## src/rtl/pipeline_pkg.sv

```systemverilog
// Shared pipeline definitions: register-specifier width, ID/EX control bundle,
// and the ALU-operation / result-select encodings used by decoder and ALU.
package pipeline_pkg;

  localparam int unsigned REGW = 5;

  typedef enum logic [3:0] {
    ALU_ADD  = 4'b0000,
    ALU_SUB  = 4'b0001,
    ALU_AND  = 4'b0010,
    ALU_OR   = 4'b0011,
    ALU_XOR  = 4'b0100,
    ALU_SLT  = 4'b0101,
    ALU_SLL  = 4'b0110,
    ALU_SRL  = 4'b0111,
    ALU_SRA  = 4'b1000,
    ALU_SLTU = 4'b1001
  } alu_ctrl_e;

  typedef enum logic [1:0] {
    RES_ALU = 2'b00,
    RES_MEM = 2'b01,
    RES_PC4 = 2'b10,
    RES_IMM = 2'b11
  } result_src_e;

  typedef struct packed {
    logic       RegWrite;
    logic       MemWrite;
    logic       Jump;
    logic       Branch;
    logic       ALUSrc;
    logic       Valid;
    logic [1:0] ResultSrc;
    logic [3:0] ALUControl;
  } idex_ctrl_t;

endpackage

```

## src/rtl/pipe_reg.sv

```systemverilog
// Generic pipeline register with async active-low reset, synchronous clear
// (priority) and load enable.
module pipe_reg #(
  parameter int unsigned W = 1
) (
  input  logic         clk,
  input  logic         rst_n,
  input  logic         en,
  input  logic         clr,
  input  logic [W-1:0] d,
  output logic [W-1:0] q
);

  always_ff @(posedge clk or negedge rst_n) begin
    if (!rst_n)   q <= '0;
    else if (clr) q <= '0;
    else if (en)  q <= d;
  end

endmodule

```

## src/rtl/idex_reg.sv

```systemverilog
// ID/EX pipeline register: loads, holds or inserts a bubble each clock, and
// counts inserted bubbles with a saturating counter.
module idex_reg
  import pipeline_pkg::*;
#(
  parameter int unsigned WIDTH = 32,
  parameter int unsigned CNTW  = 16
) (
  input  logic             clk,
  input  logic             rst_n,
  input  logic [WIDTH-1:0] RD1D,
  input  logic [WIDTH-1:0] RD2D,
  input  logic [WIDTH-1:0] PCD,
  input  logic [WIDTH-1:0] ImmExtD,
  input  logic [WIDTH-1:0] PCPlus4D,
  input  logic [REGW-1:0]  Rs1D,
  input  logic [REGW-1:0]  Rs2D,
  input  logic [REGW-1:0]  RdD,
  input  logic             RegWriteD,
  input  logic             MemWriteD,
  input  logic             JumpD,
  input  logic             BranchD,
  input  logic             ALUSrcD,
  input  logic             ValidD,
  input  logic [1:0]       ResultSrcD,
  input  logic [3:0]       ALUControlD,
  input  logic             EnE,
  input  logic             FlushE,
  output logic [WIDTH-1:0] RD1E,
  output logic [WIDTH-1:0] RD2E,
  output logic [WIDTH-1:0] PCE,
  output logic [WIDTH-1:0] ImmExtE,
  output logic [WIDTH-1:0] PCPlus4E,
  output logic [REGW-1:0]  Rs1E,
  output logic [REGW-1:0]  Rs2E,
  output logic [REGW-1:0]  RdE,
  output logic             RegWriteE,
  output logic             MemWriteE,
  output logic             JumpE,
  output logic             BranchE,
  output logic             ALUSrcE,
  output logic             ValidE,
  output logic [1:0]       ResultSrcE,
  output logic [3:0]       ALUControlE,
  output logic [CNTW-1:0]  BubbleCnt
);

  idex_ctrl_t ctrl_d, ctrl_q;

  always_comb begin
    ctrl_d            = '0;
    ctrl_d.RegWrite   = RegWriteD;
    ctrl_d.MemWrite   = MemWriteD;
    ctrl_d.Jump       = JumpD;
    ctrl_d.Branch     = BranchD;
    ctrl_d.ALUSrc     = ALUSrcD;
    ctrl_d.Valid      = ValidD;
    ctrl_d.ResultSrc  = ResultSrcD;
    ctrl_d.ALUControl = ALUControlD;
  end

  pipe_reg #(.W(WIDTH)) u_rd1 (.clk(clk), .rst_n(rst_n), .en(EnE), .clr(FlushE), .d(RD1D),     .q(RD1E));
  pipe_reg #(.W(WIDTH)) u_rd2 (.clk(clk), .rst_n(rst_n), .en(EnE), .clr(FlushE), .d(RD2D),     .q(RD2E));
  pipe_reg #(.W(WIDTH)) u_pc  (.clk(clk), .rst_n(rst_n), .en(EnE), .clr(FlushE), .d(PCD),      .q(PCE));
  pipe_reg #(.W(WIDTH)) u_imm (.clk(clk), .rst_n(rst_n), .en(EnE), .clr(FlushE), .d(ImmExtD),  .q(ImmExtE));
  pipe_reg #(.W(WIDTH)) u_pc4 (.clk(clk), .rst_n(rst_n), .en(EnE), .clr(FlushE), .d(PCPlus4D), .q(PCPlus4E));

  // Specifiers clear on a bubble so forwarding never matches a stale register.
  pipe_reg #(.W(REGW)) u_rs1 (.clk(clk), .rst_n(rst_n), .en(EnE), .clr(FlushE), .d(Rs1D), .q(Rs1E));
  pipe_reg #(.W(REGW)) u_rs2 (.clk(clk), .rst_n(rst_n), .en(EnE), .clr(FlushE), .d(Rs2D), .q(Rs2E));
  pipe_reg #(.W(REGW)) u_rd  (.clk(clk), .rst_n(rst_n), .en(EnE), .clr(FlushE), .d(RdD),  .q(RdE));

  pipe_reg #(.W($bits(idex_ctrl_t))) u_ctrl (
    .clk(clk), .rst_n(rst_n), .en(EnE), .clr(FlushE), .d(ctrl_d), .q(ctrl_q)
  );

  assign RegWriteE   = ctrl_q.RegWrite;
  assign MemWriteE   = ctrl_q.MemWrite;
  assign JumpE       = ctrl_q.Jump;
  assign BranchE     = ctrl_q.Branch;
  assign ALUSrcE     = ctrl_q.ALUSrc;
  assign ValidE      = ctrl_q.Valid;
  assign ResultSrcE  = ctrl_q.ResultSrc;
  assign ALUControlE = ctrl_q.ALUControl;

  always_ff @(posedge clk or negedge rst_n) begin
    if (!rst_n)                          BubbleCnt <= '0;
    else if (FlushE && BubbleCnt != '1)  BubbleCnt <= BubbleCnt + 1'b1;
  end

  a_ctrl_known: assert property (@(posedge clk) disable iff (!rst_n) !$isunknown({EnE, FlushE}))
    else $error("EnE/FlushE unknown at clock edge");

endmodule

```

## config.mk

```make
export PLATFORM = asap7
export DESIGN_NAME = idex_reg
export DESIGN_NICKNAME = d
export VERILOG_FILES = /design/src/rtl/pipeline_pkg.sv /design/src/rtl/pipe_reg.sv /design/src/rtl/idex_reg.sv
export SDC_FILE = /design/constraint.sdc
export NUM_CORES = 1
export LEC_CHECK = 0
export ABC_AREA = 1
export BUFFER_PORTS_ARGS = -buffer_cell BUFx2_ASAP7_75t_R
export CORE_ASPECT_RATIO = 1.5
export CORE_UTILIZATION = 30
export CORNER = WC
export DETAILED_ROUTE_END_ITERATION = 8
export GPL_TIMING_DRIVEN = 0
export PLACE_DENSITY = 0.62
export SLEW_MARGIN = 40
export SYNTH_ARGS = -nofsm -noshare
export SYNTH_HDL_FRONTEND = slang
export SYNTH_SLANG_ARGS = --single-unit
```

## constraint.sdc

```tcl
# times in ps, capacitances in fF
create_clock -name clk -period 920 [get_ports clk]
set_clock_uncertainty 20 [all_clocks]
set_input_delay 92 -clock clk [delete_from_list [all_inputs] [get_ports clk]]
set_output_delay 92 -clock clk [all_outputs]
set_load 5 [all_outputs]
```

# Word-level counts from Yosys, hierarchy flattened
# Index checks and enable logic that the tools add are counted.
[word_totals]
ff_bits = 203
latchBits = 0
ramBits = 0
rom_bits = 0
out_inout_bits = 203
wordCells = 32
n_memories = 0
[classes]
addsub = 1
multipliers = 0
div = 0
n_lt_le_gt_ge = 0
n_eq_ne = 1
shift = 0
n_mux = 18
bitwise_logic = 0
n_reduce_logical = 2
[ops]
columns = ["operator", "count"]
rows = [
  ["32-bit 2-to-1 mux", 10],
  ["5-bit 2-to-1 mux", 6],
  ["12-bit 2-to-1 mux", 2],
  ["16-bit by 1-bit adder with 16-bit output, second input constant", 1],
  ["16-bit inequality test, second input constant", 1],
  ["2-bit nonzero test", 1],
  ["1-bit logical AND", 1],
]

# Depth between registers and ports, before layout
# Gate-level depths: netlist of run 1.
[logic_depth]
word_depth = 2
depth_mapped = 7
depth_no_buf = 7

# Hierarchy
# Synthesis of run 1 repeated with hierarchy kept, for this count alone.
[hier_totals]
hier_cells = 1146
area_unflattened_um2 = 168.997
[modules_own_cells]
columns = ["module", "n_inst", "cells_each", "area_per_inst_um2", "seq_area_each_um2"]
rows = [
  ["pipe_reg (u_imm ...)", 5, 173, 25.748, 12.131],
  ["idex_reg", 1, 121, 16.519, 6.065],
  ["pipe_reg (u_rd ...)", 3, 31, 4.520, 1.895],
  ["pipe_reg (u_ctrl)", 1, 67, 10.177, 4.549],
]

# Worst setup path after synthesis of run 1
# OpenSTA, ideal clock, no wires.
[synth_path]
kind = "register to register"
from = "reg BubbleCnt[12]"
to = "reg BubbleCnt[9]"
setup_ps = 40.8
arrival_ps = 341.4
slack_ps = 517.8
stages_incl_launch_ff = 7
n_path_buf = 0
period_less_slack_ps = 402.2
cell_sequence = "DFFASRHQNx1 > NOR2x2 > NAND2x1 > NOR2x2 > AOI21x1 > OAI21x1 > OAI21x1"
[synth_via]
elab_chain_cells = 2
[synth_lines]
columns = ["element", "line_no", "rtl"]
rows = [
  ["from (decl)", "idex_reg.sv:45", "output logic [CNTW-1:0] BubbleCnt"],
  ["from (signal assigned)", "idex_reg.sv:88", "else if (FlushE && BubbleCnt != '1) BubbleCnt <= BubbleCnt + 1'b1;"],
  ["16-bit inequality test", "idex_reg.sv:88", ""],
  ["1-bit logical AND", "idex_reg.sv:88", ""],
]
# No other way between the ends.
# A chain may end at the register's enable or synchronous reset.

# Worst setup path after layout of run 1
[layout_path]
from = "reg BubbleCnt[9]"
to = "out BubbleCnt[9]"
# No word-level cell between the ends.

==> results of run 1 <==
==> cells by family after synthesis <==
kind of cell / Yosys count
compound gates: 200
simple gates: 62
other cells: 1
xor+xnor: 10
buf+inv: 251
flops: 203
==> cells in the final DEF, fill, tap and decap left out <==
cell,Yosys,layout
NOR3x1,5,5
AO21x1,3,3
BUFx16f,0,12
BUFx6f,1,2
AO22x1,67,67
NOR2x2,6,6
NAND2x2,4,4
AND3x1,2,2
BUFx8,0,8
BUFx3,13,13
BUFx24,0,2
XOR2x1,1,1
INVx3,0,1
INVx8,0,1
BUFx4f,2,2
NOR2x1,16,16
INVx1,209,209
XOR2x2,9,9
AOI21x1,3,3
OAI21x1,7,7
TIEHIx1,1,203
OR3x1,1,1
BUFx2,26,613
BUFx10,0,1
NAND2x1,17,17
AO22x2,120,120
INVx4,0,1
NAND3x1,6,6
DFFASRHQNx1,203,203
CKINVDCx6p67,0,1
AND2x2,5,5
==> power by group through the flow <==
stage / logic, µW / clock network (µW) / registers [µW]
finish: 133 / 156 / 167
global route: 139 / 166 / 168
CTS: 133 / 159 / 167
detailed placement: 122 / 0 / 170
global placement: 119 / 0 / 170
floorplan: 80.1 / 0 / 168
==> through the flow <==
stage          setup WS [ps]  cell area [µm²]  std cells
2_1_floorplan            518              135        929
3_3_place_gp             158              168       1505
3_5_place_dp             463              170       1509
4_1_cts                  450              189       1721
5_1_grt                  444              190       1728
6_report                 460              190       1728
==> layout make-up <==
type                       instances  area (µm²)  share of cell area (%)
sequential                       203        77.0                    40.5
timing repair buffer             593        44.6                    23.5
multi-input combinational        272        36.1                    19.0
inverter                         209        9.14                    4.82
tie                              203        8.88                    4.68
tap                              184        5.37                    2.83
clock buffer                      18        4.64                    2.44
buffer                            42        3.41                    1.80
clock inverter                     4       0.656                   0.346
==> repair_timing <==
action                    CTS  global route
setup buffers               0             0
hold endpoints to repair  226             7
hold buffers              190             7
==> sequential cells by signal (all words and copies together) (netlist names) <==
signal / flops
u_rs1.q: 5
u_rs2.q: 5
u_rd1.q: 32
BubbleCnt: 16
u_pc4.q: 32
u_ctrl.q: 12
u_rd.q: 5
u_imm.q: 32
u_pc.q: 32
u_rd2.q: 32
==> routing by layer <==
| layer | up-vias | global-route usage, % |
|---|---|---|
| M7 | - | 0 |
| M6 | 0 | 0 |
| M5 | 0 | 3.27 |
| M4 | 191 | 3.06 |
| M3 | 706 | 16.7 |
| M2 | 5434 | 17.7 |
| M1 | 3750 | - |
==> worst register-to-register path: cells and delay by family, from the launching register on <==
family / cells / stage delay, ps
AO/OA/AOI/OAI: 1 / 71
AND/OR/NAND/NOR: 3 / 126
flip-flops: 1 / 128
XOR/XNOR: 1 / 55
==> path summary, 6_finish.rpt <==
path | to
min in group asynchronous | u_pc4.q[27]$_DFFE_PN0P_
setup reg to reg | BubbleCnt[0]$_DFFE_PN0P_
hold / removal | u_pc4.q[22]$_DFFE_PN0P_
hold reg to reg | u_rd1.q[20]$_DFFE_PN0P_
setup / recovery | BubbleCnt[9]
max in group asynchronous | u_rd1.q[25]$_DFFE_PN0P_
==> summary.txt, run 1 <==
Clock tree
  – Clk sinks: 203
  – Num CTS Buffers: 13
  – # H-tree levels: 1
  – CTS Buffer Depth: 3
  – Worst skew pair latency: 118 ps
  – Reg clk slew, reported paths: roughly 24 ps
  – Root buf cell: BUFx8
  – CTS tree: built

Power and ir drop
  – Clk pwr share: 34.2%
  – Net Sw Frac: 34.7%
  – Leak: 1.86 µW
  – Peak supply drop: 2.20 mV
  – Pwr dens: about 2400 nW/µm²
  – Net switching power: 158 µW
  – Total power draw: 455 µW
  – Power share of the sequential group: 36.6%
  – Internal Pwr Total: around 300 µW
  – Gate power share: 29.2%

Setup path
  – Cell family with most CP delay: flip-flops
  – CP startpoint kind: register
  – Critical Path AT: 348 ps
  – Worst path depth: 2
  – Setup crit end kind: output port
  – Slowest stage delay, CP: 133 ps
  – Worst setup path category: register to output port
  – CP startpoint: BubbleCnt[9]$_DFFE_PN0P_
  – Slowest cell on the critical path: DFFASRHQNx1
  – Crit-path cells: INVx1 > BUFx2
  – Worst-case reg-to-reg path depth: 5
  – Buf/Inv on CP: 2
  – Worst Path Max Fanout: 5
  – WP data required: 808 ps
  – R2r startpoint: BubbleCnt[12]$_DFFE_PN0P_
  – Reg-to-reg slack, setup: roughly 480 ps

Yosys
  – Post-synthesis cell count: 727
  – Largest family of logic cells by synthesized area: compound AO/OA/AOI/OAI gates
  – Ranking of synthesized cells by area: DFFASRHQNx1, AO22x2, INVx1
  – Yosys reg bits: between 200 and 250
  – Simple-gate portion of the synthesized area: 5.42%
  – Top post-synthesis cells by count: INVx1, DFFASRHQNx1, AO22x2
  – FFs w/ async S/R, synth: 100%
  – XOR/XNOR Fraction of Synth Area: 1.29%
  – Adder-cell area share of the yosys netlist: 0%
  – Yosys top cell area share: 61.2%
  – Synth Warn #: 1
  – Post-synthesis compound-gate area fraction: 22.1%
  – Seq/Total Area, Yosys: between 60% and 70%
  – Netlist cell types: 23
  – Synth area leader: DFFASRHQNx1
  – Most numerous cell in the Yosys netlist: INVx1
  – Cell Area, Synth: 126 µm²
  – Top_reg_cell synth: DFFASRHQNx1
  – Mean Syn Cell Area: 0.173 µm²

GRT
  – GRT Total Usage: 8.29%
  – Largest net degree at the start of global routing: 44
  – GRT Residual Overflow: 0
  – Vias in the first global route: 9,848
  – First-pass GRT wire length: approximately 5300 µm

Drt
  – Top routing layer used: M5
  – Total Wirelength: ~3500 µm
  – DRT iter0 DRCs: 150
  – ANT nets after route: 0
  – M4 routed WL: 423 µm
  – Vias: 10.1k
  – Via-to-Cell Ratio: 5.83
  – Drt wl/cell: 2.05 µm
  – First-pass DRT Iterations: 4
  – M3 wire length: around 1700 µm
  – Routed M2 length: about 1200 µm
  – Drt drc: 0

STA
  – Final Max Slew Viols: 0
  – Tcrit/Tclk final: 50.0%
  – Total negative slack: 0 ps
  – Fmax: 2.18 GHz
  – Count of final hold-check violations: 0
  – Slew at the pin with the worst max-slew slack: between 100 and 150 ps
  – Worst hold slack: 8.55 ps
  – Period minus WS final: around 460 ps
  – Slew headroom: 59.3%
  – Final Setup Violations: 0
  – RSZ-0062 raised after global routing: false

Cells and area
  – # fillers: 1,956
  – Total Nets Final: 1,728
  – Finished Core Util: 45.8%
  – # diodes: 0
  – Fraction of layout cells with a size suffix above 1: 51.9%
  – Area grow syn2layout: 51.0%

Flow run
  – Max Cap Viol: 0

Floorplanning
  – Die span in y: 27.1 µm
  – Top-Level Pins: 394
  – Initial Utilization: 30.3%
  – CORE AREA: a little over 400 µm²
  – Die area: between 500 and 600 µm²
  – Die Wd: roughly 19 µm
  – Row cnt: 92

Min path
  – Worst Hold Launch: PCPlus4D[22]
  – Hold crit path type: input pin to register
  – Hold Crit Depth: 3

Placed design
  – Routability Congestion: 0.558
  – DP HPWL: ~2700 µm
  – I/O Buffers: 392

Run status
  – Outcome: finished clean
(Power assumes the default switching activity.)
==> run 2, diff against run 1 <==
- ABC_AREA: 1 -> 0
- clock period: 920 -> 410 ps (I/O delays scaled with it)
==> summary.txt, run 2 <==
Run status
  – Outcome: complete, but fails checks
  – Failing checks: negative setup slack

Power and ir drop
  – Peak supply drop: 2.29 mV
  – Leak: 2.15 µW
  – Pwr dens: 5220 nW/µm²
  – Net Sw Frac: 34.4%
  – Net switching power: 384 µW
  – Gate power share: 33.1%
  – Internal Pwr Total: 729 µW
  – Clk pwr share: 30.2%
  – Power share of the sequential group: 36.7%
  – Total power draw: approximately 1100 µW

Cells and area
  – Area grow syn2layout: 44.8%
  – Most common cell after layout, fill and taps aside: BUFx2
  – # diodes: 0
  – Total Nets Final: 2,097
  – Fraction of layout cells with a size suffix above 1: 56.8%
  – # fillers: 2,403
  – Commonest non-fill, non-tap cells in the layout: BUFx2, INVx1, DFFASRHQNx1, TIEHIx1, NAND2x1

Clock tree
  – CTS Buffer Depth: 3
  – Root buf cell: BUFx8
  – Num CTS Buffers: 13
  – Reg clk slew, reported paths: around 24 ps
  – # H-tree levels: 1
  – CTS tree: built
  – Worst skew pair latency: 114 ps
  – Clk sinks: 203

Setup path
  – WP data required: between 400 and 500 ps
  – Worst-case reg-to-reg path depth: 5
  – Worst setup path category: register to register
  – Buf/Inv on CP: 0
  – R2r startpoint: BubbleCnt[1]$_DFFE_PN0P_
  – CP startpoint kind: register
  – Cell family with most CP delay: simple AND/OR/NAND/NOR gates
  – Reg-to-Reg End: BubbleCnt[13]$_DFFE_PN0P_
  – Slowest cell on the critical path: DFFASRHQNx1
  – Setup crit end kind: register
  – CP startpoint: BubbleCnt[1]$_DFFE_PN0P_
  – CP most frequent cell: OR4x1
  – Worst path depth: 5
  – Worst Path Max Fanout: 4
  – CP endpoint: BubbleCnt[13]$_DFFE_PN0P_
  – Critical Path AT: around 520 ps
  – Slowest stage delay, CP: 98 ps
  – Reg-to-reg slack, setup: -51 ps
  – Crit-path cells: OR4x1 > OR5x1 > OR3x1 > OR4x1 > XNOR2x1

STA
  – Worst hold slack: 6.73 ps
  – Final Max Slew Viols: 0
  – Final Setup Violations: 17
  – Final worst setup slack: -51.4 ps
  – RSZ-0062 raised after global routing: true
  – Fmax: 2.17 GHz
  – Tcrit/Tclk final: 113%
  – Slew at the pin with the worst max-slew slack: between 100 and 150 ps
  – Period minus WS final: 461 ps
  – Count of final hold-check violations: 0
  – Slew headroom: about two thirds

Yosys
  – Most numerous cell in the Yosys netlist: BUFx2
  – Yosys top cell area share: around 52%
  – Netlist cell types: 20
  – Top_reg_cell synth: DFFASRHQNx1
  – Top post-synthesis cells by count: BUFx2, INVx1, DFFASRHQNx1
  – FFs w/ async S/R, synth: 100%
  – Synth area leader: DFFASRHQNx1
  – Ranking of synthesized cells by area: DFFASRHQNx1, OA211x2, BUFx2
  – Mean Syn Cell Area: 0.137 µm²
  – Yosys reg bits: 203
  – Seq/Total Area, Yosys: between 50% and 60%
  – Cell Area, Synth: 147 µm²
  – Post-synthesis cell count: about 1.1k
  – Synth Warn #: 1

Drt
  – Total Wirelength: 4270 µm
  – M3 wire length: 1980 µm
  – Vias: 12.3k
  – DRT iter0 DRCs: approximately 210
  – Drt wl/cell: between 2 and 2.5 µm
  – ANT nets after route: 0
  – Routed M2 length: 1610 µm
  – Via-to-Cell Ratio: 5.85
  – M4 routed WL: 536 µm
  – First-pass DRT Iterations: 4
  – Drt drc: 0

Floorplanning
  – Top-Level Pins: 394
  – Die area: 586 µm²
  – Die span in y: 29.1 µm
  – Die Wd: approximately 20 µm
  – Initial Utilization: a little under a third
  – CORE AREA: approximately 500 µm²
  – Row cnt: 100

GRT
  – GRT Total Usage: 8.60%
  – First-pass GRT wire length: 6510 µm
  – GRT Residual Overflow: 0
  – Largest net degree at the start of global routing: 46
  – Vias in the first global route: 11.8k

Placed design
  – I/O Buffers: 393
  – DP HPWL: 3240 µm
  – Routability Congestion: 0.578

Min path
  – Hold crit path type: input pin to register

Flow run
  – Max Cap Viol: 0
run 2: cell type report:
| type | count | area [µm²] | area share (%) |
|---|---|---|---|
| repair buffers | 612 | 46.6 | 21.8 |
| inverters | 205 | 8.97 | 4.20 |
| clock buffers | 19 | 4.51 | 2.11 |
| well taps | 200 | 5.83 | 2.73 |
| flip-flops and latches | 203 | 77.0 | 36.0 |
| multi-input cells | 419 | 43.5 | 20.4 |
| tie cells | 203 | 8.88 | 4.16 |
| clock inverters | 1 | 0.117 | 0.0546 |
| plain buffers | 249 | 18.2 | 8.50 |
run 2: worst min-delay path: cells and delay by family:
kind	cells	cell delay (ps)
AO/OA/AOI/OAI	1	46
buffers and inverters	3	78
run 2: metrics by stage:
stage | setup TNS, ps | std cells | worst slack [ps] | utilization (%) | cell area, µm²
2_1_floorplan | -369 | 1279 | -72.0 | - | 156
3_3_place_gp | -63067 | 1872 | -323 | 39.2 | 191
3_5_place_dp | -748 | 1877 | -98.4 | 39.6 | 193
4_1_cts | -558 | 2099 | -50.7 | 43.6 | 212
5_1_grt | -689 | 2111 | -59.5 | 43.8 | 213
6_report | -550 | 2111 | -51.4 | 43.8 | 213
run 2: kinds of logic (layout without fill, tap and decap cells):
kind of cell	after synthesis	after routing	synth area share [%]
other	1	203	0.0297
AOI/OAI and AO/OA	192	192	15.1
buffers and inverters	454	1086	18.4
DFF	203	203	52.2
xor gates and xnor gates	11	11	1.21
and+or+nand+nor	216	216	13.0
run 2: power by group through the flow:
stage / registers [µW] / clock network (µW) / logic (µW)
after CTS: 410 / 344 / 363
after global routing: 412 / 358 / 386
final: 410 / 337 / 369
after floorplan: 413 / 0 / 225
after global placement: 419 / 0 / 323
after detailed placement: 417 / 0 / 329
run 2: metal layers:
metal	up-vias	part of all wire [%]	GRT usage (%)
M1	4646	-	-
M2	6724	38	19.5
M3	830	46	17.1
M4	144	13	3.65
M5	0	3.3	2.05
M6	0	0	0
M7	-	0	0
run 2: repair_timing:
item,in CTS,in global routing
hold endpoints to repair,281,4
pin swaps,12,5
gates resized for setup,5,5
gates cloned,0,0
endpoints found under the setup margin,15,17
setup buffers,10,8
hold buffers,192,2
run 2: worst min-delay path by stage:
stage | start | end | slack, ps | depth (start not counted)
after detailed placement | rst_n | u_rd1.q[14]$_DFFE_PN0P_ | 30 | 1
after CTS | RD2D[17] | u_rd2.q[17]$_DFFE_PN0P_ | 2 | 4
after floorplan | rst_n | BubbleCnt[0]$_DFFE_PN0P_ | -7 | 0
after global placement | BubbleCnt[15]$_DFFE_PN0P_ | BubbleCnt[15]$_DFFE_PN0P_ | 66 | 1
final | PCD[26] | u_pc.q[26]$_DFFE_PN0P_ | 7 | 4
after global routing | PCD[28] | u_pc.q[28]$_DFFE_PN0P_ | 0.3 | 4
==> run 3, diff against run 2 <==
- CORE_ASPECT_RATIO: 1.5 -> 0.75
- PLACE_DENSITY: 0.62 -> 0.6
- clock period: 410 -> 540 ps (I/O delays scaled with it)
==> summary.txt, run 3 (synthesis results as in run 2) <==
STA
  – RSZ-0062 raised after global routing: false
  – Tcrit/Tclk final: 95.3%
  – Final Setup Violations: 0
  – Final worst setup slack: 25.6 ps
  – Count of final hold-check violations: 0
  – Period minus WS final: 514 ps
  – Slew headroom: 59.7%
  – Slew at the pin with the worst max-slew slack: approximately 130 ps
  – Fmax: 1.94 GHz
  – Final Max Slew Viols: 0

Cells and area
  – Total Nets Final: 2,075
  – Fraction of layout cells with a size suffix above 1: 56.1%
  – Commonest non-fill, non-tap cells in the layout: BUFx2, INVx1, DFFASRHQNx1, TIEHIx1, NAND2x1
  – Area occupied by multi-input gates: ~43 µm²
  – Layout Cells excl Fill: 2,065
  – Area grow syn2layout: 43.1%
  – Most common cell after layout, fill and taps aside: BUFx2
  – Finished Core Util: 43.7%
  – # fillers: 2,505
  – # diodes: 0
  – FF/Latch Area: around 77 µm²

Floorplanning
  – Initial Utilization: 30.5%
  – Die Wd: roughly 28 µm
  – Row cnt: 70
  – Die area: 585 µm²
  – Top-Level Pins: between 300 and 400
  – Die span in y: about 21 µm
  – CORE AREA: 483 µm²

Setup path
  – Critical Path AT: ~580 ps
  – CP most frequent cell: OR5x1
  – Worst Path Max Fanout: 5
  – Buf/Inv on CP: 0
  – CP startpoint kind: register
  – Worst setup path category: register to register
  – Cell family with most CP delay: simple AND/OR/NAND/NOR gates
  – Slowest cell on the critical path: DFFASRHQNx1
  – Slowest stage delay, CP: 115 ps
  – WP data required: 607 ps
  – Worst-case reg-to-reg path depth: 5
  – Setup crit end kind: register
  – R2r startpoint: BubbleCnt[1]$_DFFE_PN0P_
  – Reg-to-reg slack, setup: about 26 ps
  – Reg-to-Reg End: BubbleCnt[15]$_DFFE_PN0P_
  – Crit-path cells: OR4x1 > OR5x1 > OR3x1 > OR5x1 > NAND2x1

Placed design
  – DP HPWL: 3060 µm
  – Dpl cells: 1,853
  – Routability Congestion: approximately 0.56
  – Dpl ws: 26.8 ps
  – I/O Buffers: 393

Clock tree
  – Reg clk slew, reported paths: 22 ps
  – Worst skew pair latency: 117 ps
  – Clk sinks: 203
  – Setup Buffers After CTS: 0
  – Root buf cell: BUFx8
  – Num CTS Buffers: 14
  – # H-tree levels: 1
  – CTS tree: built
  – CTS Buffer Depth: 3

GRT
  – GRT Residual Overflow: 0
  – Vias in the first global route: ~12k
  – Largest net degree at the start of global routing: 43
  – First-pass GRT wire length: 6250 µm
  – GRT Total Usage: 8.23%

Drt
  – Drt drc: 0
  – Drt wl/cell: 1.97 µm
  – Vias: roughly 12k
  – Via-to-Cell Ratio: 5.94
  – DRT iter0 DRCs: 276
  – ANT nets after route: 0
  – Total Wirelength: 4060 µm
  – First-pass DRT Iterations: 6

Power and ir drop
  – Pwr dens: 4030 nW/µm²
  – Total power draw: 851 µW
  – Peak supply drop: 1.85 mV
  – Leak: 2.11 µW

Min path
  – Hold crit path type: input pin to async pin

Run status
  – Outcome: finished clean

Flow run
  – Max Cap Viol: 0
run 3: changes by cell type in the layout (fill, tap and decap cells not counted), moves of 2 or more:
cell / change
BUFx2: -14
BUFx16f: +2
BUFx6f: -4
BUFx3: -5
run 3: power by group:
part,internal (µW),total (µW),switching (µW)
clock,148,270,122
sequential,287,313,24.8
combinational,124,268,143
run 3: worst max path at each step:
stage / startpoint / to / cells after the start
after floorplan: BubbleCnt[1]$_DFFE_PN0P_ / BubbleCnt[15]$_DFFE_PN0P_ / 5
after global placement: rst_n / u_pc4.q[26]$_DFFE_PN0P_ / 1
after detailed placement: BubbleCnt[1]$_DFFE_PN0P_ / BubbleCnt[15]$_DFFE_PN0P_ / 5
after CTS: BubbleCnt[1]$_DFFE_PN0P_ / BubbleCnt[15]$_DFFE_PN0P_ / 5
after global routing: BubbleCnt[1]$_DFFE_PN0P_ / BubbleCnt[15]$_DFFE_PN0P_ / 5
final: BubbleCnt[1]$_DFFE_PN0P_ / BubbleCnt[15]$_DFFE_PN0P_ / 5
run 3: cell type report:
cell class	count	share of cell area (%)
buffer	249	8.61
clock buffer	20	2.34
clock inverter	1	0.0346
inverter	205	4.25
multi-input combinational	419	20.5
sequential	203	36.5
tap	176	2.43
tie	203	4.21
timing repair buffer	589	21.1
run 3: worst min-delay path, cell delays in order:
cell,delay [ps]
BUFx2,19
BUFx2,23
BUFx8,29
BUFx3,65
run 3: metal layers:
metal | part of all wire, % | wire length (µm) | GRT usage (%) | up-vias
M2 | 38 | 1550 | 19.1 | 6569
M1 | - | - | - | 4603
M3 | 45 | 1810 | 15.3 | 821
M4 | 11 | 446 | 3.27 | 275
M6 | 0 | 0 | 0 | 0
M7 | 0 | 0 | 0 | -
M5 | 6.2 | 253 | 2.88 | 0
run 3: metrics by stage:
step	setup TNS, ps	hold slack (ps)	area (µm²)
2_1_floorplan	0	5.75	156
3_3_place_gp	-40491	66.7	190
3_5_place_dp	0	44.0	192
4_1_cts	0	2.69	211
5_1_grt	0	3.40	211
6_report	0	4.18	211
run 3: timing repair:
item                                   4_1_cts  5_1_grt
resized for setup                            0        0
endpoints found under the hold margin      291       23
setup endpoints to repair                    0        0
hold buffers                               190        1
